### src/rtl/led_bank_driver_pkg.sv
// Shared definitions for the LED bank driver: register addresses,
// display-mode encodings and the blink-select clamp helper.
package led_bank_driver_pkg;

  // Register map of the peripheral
  localparam logic [1:0] LED_ADDR_LO   = 2'd0;
  localparam logic [1:0] LED_ADDR_HI   = 2'd1;
  localparam logic [1:0] LED_ADDR_CTRL = 2'd2;
  localparam logic [1:0] LED_ADDR_DUTY = 2'd3;

  // Field positions inside the ctrl register
  localparam int CTRL_MODE_LSB = 0;
  localparam int CTRL_SEL_LSB  = 4;

  // Display modes held in ctrl[1:0]
  typedef enum logic [1:0] {
    LED_MODE_STATIC = 2'b00,
    LED_MODE_BLINK  = 2'b01,
    LED_MODE_PWM    = 2'b10,
    LED_MODE_BOTH   = 2'b11
  } led_mode_e;

  // Keep a blink bit selection inside the blink counter width
  function automatic logic [3:0] clamp_blink_sel(input logic [3:0] sel, input int width);
    if (int'(sel) >= width) begin
      return 4'(width - 1);
    end
    return sel;
  endfunction

endpackage

### src/rtl/led_bank_driver_if.sv
// CPU I/O bus seen by the LED bank driver: chip-select qualified
// read/write with a registered read-data return path.
interface led_bank_driver_if #(
  parameter int BUS_W = 16
);
  logic             ledcs;
  logic             ledwrite;
  logic [1:0]       ledaddr;
  logic [BUS_W-1:0] ledwdata;
  logic [BUS_W-1:0] ledrdata;

  modport master (
    output ledcs,
    output ledwrite,
    output ledaddr,
    output ledwdata,
    input  ledrdata
  );

  modport slave (
    input  ledcs,
    input  ledwrite,
    input  ledaddr,
    input  ledwdata,
    output ledrdata
  );
endinterface

### src/rtl/led_bank_driver_timebase.sv
// Timebase for the LED bank: a prescaler producing a one-cycle tick,
// plus the PWM and blink counters advanced by that tick.
module led_timebase
  import led_bank_driver_pkg::*;
#(
  parameter int PWM_BITS = 8,
  parameter int PRESCALE = 100,
  parameter int BLINK_W  = 16
) (
  input  logic                clk,
  input  logic                rst,
  input  logic                clear,
  input  logic [PWM_BITS-1:0] duty,
  input  logic [3:0]          blink_sel,
  output logic                tick,
  output logic                pwm_on,
  output logic                blink_on
);

  localparam int PRESC_W = (PRESCALE > 1) ? $clog2(PRESCALE) : 1;
  localparam logic [PRESC_W-1:0] PRESC_LAST = PRESC_W'(PRESCALE - 1);

  logic [PRESC_W-1:0]  presc_q, presc_d;
  logic [PWM_BITS-1:0] pwm_cnt_q, pwm_cnt_d;
  logic [BLINK_W-1:0]  blink_cnt_q, blink_cnt_d;
  logic [3:0]          sel_eff;

  assign tick = (presc_q == PRESC_LAST);

  // Counter next-state: clear beats a coincident tick so a new mode starts on
  always_comb begin
    presc_d     = presc_q;
    pwm_cnt_d   = pwm_cnt_q;
    blink_cnt_d = blink_cnt_q;
    if (clear) begin
      presc_d     = '0;
      pwm_cnt_d   = '0;
      blink_cnt_d = '0;
    end else if (tick) begin
      presc_d     = '0;
      pwm_cnt_d   = pwm_cnt_q + 1'b1;
      blink_cnt_d = blink_cnt_q + 1'b1;
    end else begin
      presc_d = presc_q + 1'b1;
    end
  end

  // Counter registers
  always_ff @(posedge clk or posedge rst) begin
    if (rst) begin
      presc_q     <= '0;
      pwm_cnt_q   <= '0;
      blink_cnt_q <= '0;
    end else begin
      presc_q     <= presc_d;
      pwm_cnt_q   <= pwm_cnt_d;
      blink_cnt_q <= blink_cnt_d;
    end
  end

  // Phase decode: full-scale duty is solid on, blink is on while the selected bit is low
  always_comb begin
    sel_eff  = clamp_blink_sel(blink_sel, BLINK_W);
    pwm_on   = (duty == '1) || (pwm_cnt_q < duty);
    blink_on = ~blink_cnt_q[sel_eff];
  end

endmodule

### src/rtl/led_bank_driver.sv
// Memory-mapped LED bank driver: pattern/ctrl/duty register file,
// registered read-back and a registered, mode-gated LED output stage.
module led_bank_driver
  import led_bank_driver_pkg::*;
#(
  parameter int NUM_LEDS = 24,
  parameter int BUS_W    = 16,
  parameter int PWM_BITS = 8,
  parameter int PRESCALE = 100,
  parameter int BLINK_W  = 16
) (
  input  logic                ledclk,
  input  logic                ledrst,
  led_bank_driver_if.slave    bus,
  output logic [NUM_LEDS-1:0] ledout
);

  // Pattern is kept two bus words wide; bits above NUM_LEDS are forced to 0
  localparam int PW = 2 * BUS_W;
  localparam logic [PW-1:0] PAT_MASK = {PW{1'b1}} >> (PW - NUM_LEDS);

  logic [PW-1:0]       pattern_q, pattern_d;
  led_mode_e           mode_q, mode_d;
  logic [3:0]          sel_q, sel_d;
  logic [PWM_BITS-1:0] duty_q, duty_d;
  logic [BUS_W-1:0]    rdata_q, rdata_d;
  logic [NUM_LEDS-1:0] ledout_q, ledout_d;
  logic                clear;
  logic                pwm_on;
  logic                blink_on;

  led_timebase #(
    .PWM_BITS (PWM_BITS),
    .PRESCALE (PRESCALE),
    .BLINK_W  (BLINK_W)
  ) u_timebase (
    .clk       (ledclk),
    .rst       (ledrst),
    .clear     (clear),
    .duty      (duty_q),
    .blink_sel (sel_q),
    .tick      (),
    .pwm_on    (pwm_on),
    .blink_on  (blink_on)
  );

  // Register writes and read mux; a ctrl write also restarts the timebase
  always_comb begin
    pattern_d = pattern_q;
    mode_d    = mode_q;
    sel_d     = sel_q;
    duty_d    = duty_q;
    rdata_d   = rdata_q;
    clear     = 1'b0;
    if (bus.ledcs && bus.ledwrite) begin
      case (bus.ledaddr)
        LED_ADDR_LO:   pattern_d[BUS_W-1:0]  = bus.ledwdata & PAT_MASK[BUS_W-1:0];
        LED_ADDR_HI:   pattern_d[PW-1:BUS_W] = bus.ledwdata & PAT_MASK[PW-1:BUS_W];
        LED_ADDR_CTRL: begin
          mode_d = led_mode_e'(bus.ledwdata[CTRL_MODE_LSB +: 2]);
          sel_d  = bus.ledwdata[CTRL_SEL_LSB +: 4];
          clear  = 1'b1;
        end
        default:       duty_d = bus.ledwdata[PWM_BITS-1:0];
      endcase
    end else if (bus.ledcs) begin
      case (bus.ledaddr)
        LED_ADDR_LO:   rdata_d = pattern_q[BUS_W-1:0];
        LED_ADDR_HI:   rdata_d = pattern_q[PW-1:BUS_W];
        LED_ADDR_CTRL: begin
          rdata_d = '0;
          rdata_d[CTRL_MODE_LSB +: 2] = mode_q;
          rdata_d[CTRL_SEL_LSB +: 4]  = sel_q;
        end
        default:       rdata_d = BUS_W'(duty_q);
      endcase
    end
  end

  // Output gating by display mode
  always_comb begin
    ledout_d = pattern_q[NUM_LEDS-1:0];
    case (mode_q)
      LED_MODE_BLINK: ledout_d = blink_on ? pattern_q[NUM_LEDS-1:0] : '0;
      LED_MODE_PWM:   ledout_d = pwm_on ? pattern_q[NUM_LEDS-1:0] : '0;
      LED_MODE_BOTH:  ledout_d = (blink_on && pwm_on) ? pattern_q[NUM_LEDS-1:0] : '0;
      default:        ledout_d = pattern_q[NUM_LEDS-1:0];
    endcase
  end

  // Register file, read-data and LED output registers
  always_ff @(posedge ledclk or posedge ledrst) begin
    if (ledrst) begin
      pattern_q <= '0;
      mode_q    <= LED_MODE_STATIC;
      sel_q     <= '0;
      duty_q    <= '0;
      rdata_q   <= '0;
      ledout_q  <= '0;
    end else begin
      pattern_q <= pattern_d;
      mode_q    <= mode_d;
      sel_q     <= sel_d;
      duty_q    <= duty_d;
      rdata_q   <= rdata_d;
      ledout_q  <= ledout_d;
    end
  end

  assign bus.ledrdata = rdata_q;
  assign ledout       = ledout_q;

endmodule

### src/flat_wrapper.sv
// flat-port wrapper written by rule: the top's interface ports become plain ports
module led_bank_driver_flat import led_bank_driver_pkg::*;
#(
  parameter int NUM_LEDS = 24,
  parameter int BUS_W    = 16,
  parameter int PWM_BITS = 8,
  parameter int PRESCALE = 100,
  parameter int BLINK_W  = 16
)
  (ledclk, ledrst, ledout, bus_ledcs, bus_ledwrite, bus_ledaddr, bus_ledwdata, bus_ledrdata);
  led_bank_driver_if #(.BUS_W(BUS_W)) bus_i ();
  input  logic ledclk;
  input  logic ledrst;
  output logic [NUM_LEDS-1:0] ledout;
  input wire logic [$bits(bus_i.ledcs)-1:0] bus_ledcs;
  input wire logic [$bits(bus_i.ledwrite)-1:0] bus_ledwrite;
  input wire logic [$bits(bus_i.ledaddr)-1:0] bus_ledaddr;
  input wire logic [$bits(bus_i.ledwdata)-1:0] bus_ledwdata;
  output wire logic [$bits(bus_i.ledrdata)-1:0] bus_ledrdata;
  assign bus_i.ledcs = bus_ledcs;
  assign bus_i.ledwrite = bus_ledwrite;
  assign bus_i.ledaddr = bus_ledaddr;
  assign bus_i.ledwdata = bus_ledwdata;
  assign bus_ledrdata = bus_i.ledrdata;
  led_bank_driver #(.NUM_LEDS(NUM_LEDS), .BUS_W(BUS_W), .PWM_BITS(PWM_BITS), .PRESCALE(PRESCALE), .BLINK_W(BLINK_W)) u_core (.ledclk(ledclk), .ledrst(ledrst), .bus(bus_i), .ledout(ledout));
endmodule
### config.mk
export PLATFORM = ihp-sg13g2
export DESIGN_NAME = led_bank_driver_flat
export DESIGN_NICKNAME = d
export VERILOG_FILES = /design/src/rtl/led_bank_driver_pkg.sv /design/src/rtl/led_bank_driver_if.sv /design/src/rtl/led_bank_driver_timebase.sv /design/src/rtl/led_bank_driver.sv /design/src/flat_wrapper.sv
export SDC_FILE = /design/constraint.sdc
export NUM_CORES = 1
export LEC_CHECK = 0
export ABC_AREA = 1
export BUFFER_PORTS_ARGS = -buffer_cell sg13g2_buf_4
export CORE_MARGIN = 20
export CORE_UTILIZATION = 30
export DETAILED_ROUTE_END_ITERATION = 12
export GPL_TIMING_DRIVEN = 0
export SKIP_CTS_REPAIR_TIMING = 1
export SLEW_MARGIN = 20
export SYNTH_ARGS = -nofsm -noshare
export SYNTH_HDL_FRONTEND = slang
export SYNTH_SLANG_ARGS = --single-unit
### constraint.sdc
create_clock -name ledclk -period 3.35 [get_ports ledclk]
set_clock_uncertainty 0.2 [all_clocks]
set_input_delay 0.335 -clock ledclk [delete_from_list [all_inputs] [get_ports ledclk]]
set_output_delay 0.335 -clock ledclk [all_outputs]
set_load 0.02 [all_outputs]
==> reports/results.ini <==
[cts]
cts_root_buf=buf_8
clock_sinks=109
cts_tree=done
cts_max_level=4
clockBufferDepth=2
clock_latency_ns=0.30
path_clk_slew_ns=0.03
numCtsBuffers=17

[sta]
grt_setup_unrepaired=no
fin_crit_sh_pct=51.8
relSlewSlack_pct=84.9
setup_tns_ns=0
hold_viol=0
drv_slew=0
worst_slew_pin_slew_ns=0.379
period_needed_ns=1.74
finalSetupViolations=0
fmax_mhz=576
drv_fanout=1

[run_status]
status=complete, but fails checks
violations=max-fanout violations

[setup_path]
crit_path_end_kind=flip-flop
critPathKind=reg -> reg
cp_data_arrival_time_ns=1.71
cp_max_fo=8
critPathRequiredTime_ns=3.32
start_kind=flip-flop

[cells_and_area]
layout-drive-gt1-share_pct=14.7
fillerInstances=1745
nNetsFinal=653
syn_to_final_growth_pct=22.7
diodes=0

[power]
irDropWorstVdd_uv=2800
power_density_nw_per_um2=358
p_leak_nw=1160
p_total_mw=3.79

[route]
wirelength_um=17200
first_pass_iters=5
drcViolationCount=0
drtIter0Drc=168
vias_per_cell=6.01
wl_per_cell_um=27.3
ant_nets=0
vias=3798

[logic_synthesis]
synth_cells=514
syn_area_per_cell_um2=16.8
synth_top_area_share_pct=62.0
synth_seq_cells=109
synth_top_area_cell=dfrbpq_1
ys_types=25
ys_seq_area_share_pct=62.0
ys.flop_type=dfrbpq_1
yosysWarnings=1
ys_top_cells_by_area=dfrbpq_1 (62%), nand2_1 (5.6%), nor2_1 (5.1%), a21oi_1 (4.7%), inv_1 (4.4%)
synth_area_um2=8610
synth.net_count=536

[die]
ios=62
rows=44
dieArea_um2=43900
start_util_pct=30.7
fp.dieH_um=209
core_um2=28100
die_w_um=209
tapCellCount=0

[global_routing]
grt_pass1_wl_um=27000
grtUsageTotal_pct=5.45
grt_overflow=0
antenna_found_initial=0
grt_pass1_vias=3943
grt_max_degree=17

[worst_hold_path]
hp-class=in -> reg

[job]
maxCapViolCount=0

[placement]
io_buffers=61
gp_congestion=0.541
post-dp-hpwl_um=13600

cells by family after synthesis:
group / after synthesis / share of synthesized area, %
compound gates: 105 / 11.7
xor+xnor: 1 / 0.169
flops: 109 / 62.0
simple gates: 212 / 20.1
buf+inv: 87 / 6.02
worst paths after layout:
kind,startpoint,to,slack (ns),cells after the start
min reg2reg,u_core.pattern_q[9]$_DFFE_PP0P_,u_core.ledout[9]$_DFF_PP0_,0.07,1
max reg2reg,u_core.sel_q[2]$_DFFE_PP0P_,u_core.ledout[13]$_DFF_PP0_,1.61,12
min in group asynchronous,ledrst,u_core.pattern_q[21]$_DFFE_PP0P_,0.36,4
min,bus_ledwdata[3],u_core.duty_q[3]$_DFFE_PP0P_,0.009,3
max in group asynchronous,ledrst,u_core.pattern_q[18]$_DFFE_PP0P_,2.15,5
max,u_core.sel_q[2]$_DFFE_PP0P_,u_core.ledout[13]$_DFF_PP0_,1.61,12
sequential cells by signal, summed over array words and instances (netlist names):
signal                         cells
u_core.bus.ledrdata               16
u_core.duty_q                      8
u_core.ledout                     24
u_core.mode_q                      2
u_core.pattern_q                  24
u_core.sel_q                       4
u_core.u_timebase.blink_cnt_q     16
u_core.u_timebase.presc_q          7
u_core.u_timebase.pwm_cnt_q        8
worst max-delay path, cell delays in order (launching register included):
cell and delay, ns:
dfrbpq_1 0.18, buf_2 0.09, buf_1 0.15, nand2_1 0.09, a21oi_1 0.08, nor3_1 0.06
nor2_1 0.07, o21ai_1 0.06, nand3_1 0.05, nand2_1 0.17, buf_2 0.15, buf_1 0.18
nor2b_1 0.09
stage by stage:
stage / setup WS (ns) / area (µm²) / hold slack [ns] / std cells / utilization, %
2_1_floorplan: 0.735 / 8610 / 0.0568 / 514 / -
4_1_cts: 1.60 / 10500 / -0.00976 / 628 / 37.4
5_1_grt: 1.46 / 10600 / 0.000763 / 632 / 37.6
3_5_place_dp: 1.59 / 9740 / 0.0601 / 608 / 34.7
3_3_place_gp: -0.0730 / 9500 / 0.0598 / 575 / 33.8
6_report: 1.61 / 10600 / 0.00931 / 632 / 37.6
per-layer routing:
metal,global-route usage (%),routed length (µm),part of all wire (%)
Metal5,0,0,0
Metal4,0.161,377,2.2
Metal3,9.04,7950,46
Metal2,13.1,8920,52
cell type report:
cell class | count | area (µm²) | area share, %
sequential | 109 | 5340 | 50.5
multi-input combinational | 318 | 2760 | 26.1
timing repair buffer | 98 | 1190 | 11.3
clock buffer | 17 | 749 | 7.09
inverter | 73 | 412 | 3.90
buffer | 14 | 107 | 1.01
clock inverter | 3 | 16.3 | 0.154
Yosys cell counts (3+ instances only):
library cell and instances:
a21oi_1 45, a221oi_1 6, a22oi_1 14, buf_1 11, buf_2 3, dfrbpq_1 109
inv_1 69, nand2_1 66, nand3_1 12, nand4_1 3, nor2_1 61, nor2_2 3
nor2b_1 30, nor3_1 26, o21ai_1 40
cells in the final DEF (no fill, tap or decap), types with 3 or more instances in the layout:
cell type      count
dfrbpq_1         109
inv_1             72
nand2_1           66
nor2_1            61
buf_4             61
a21oi_1           45
buf_1             44
o21ai_1           40
nor2b_1           30
nor3_1            26
buf_16            16
a22oi_1           14
nand3_1           12
a221oi_1           6
dlygate4sd3_1      4
nor2_2             3
nand4_1            3
buf_2              3
report_power, final:
part | total [mW] | switching (mW) | internal [mW]
clock network | 1.09 | 0.368 | 0.718
logic | 0.530 | 0.287 | 0.244
registers | 2.17 | 0.0893 | 2.08
(Power assumes the default switching activity.)
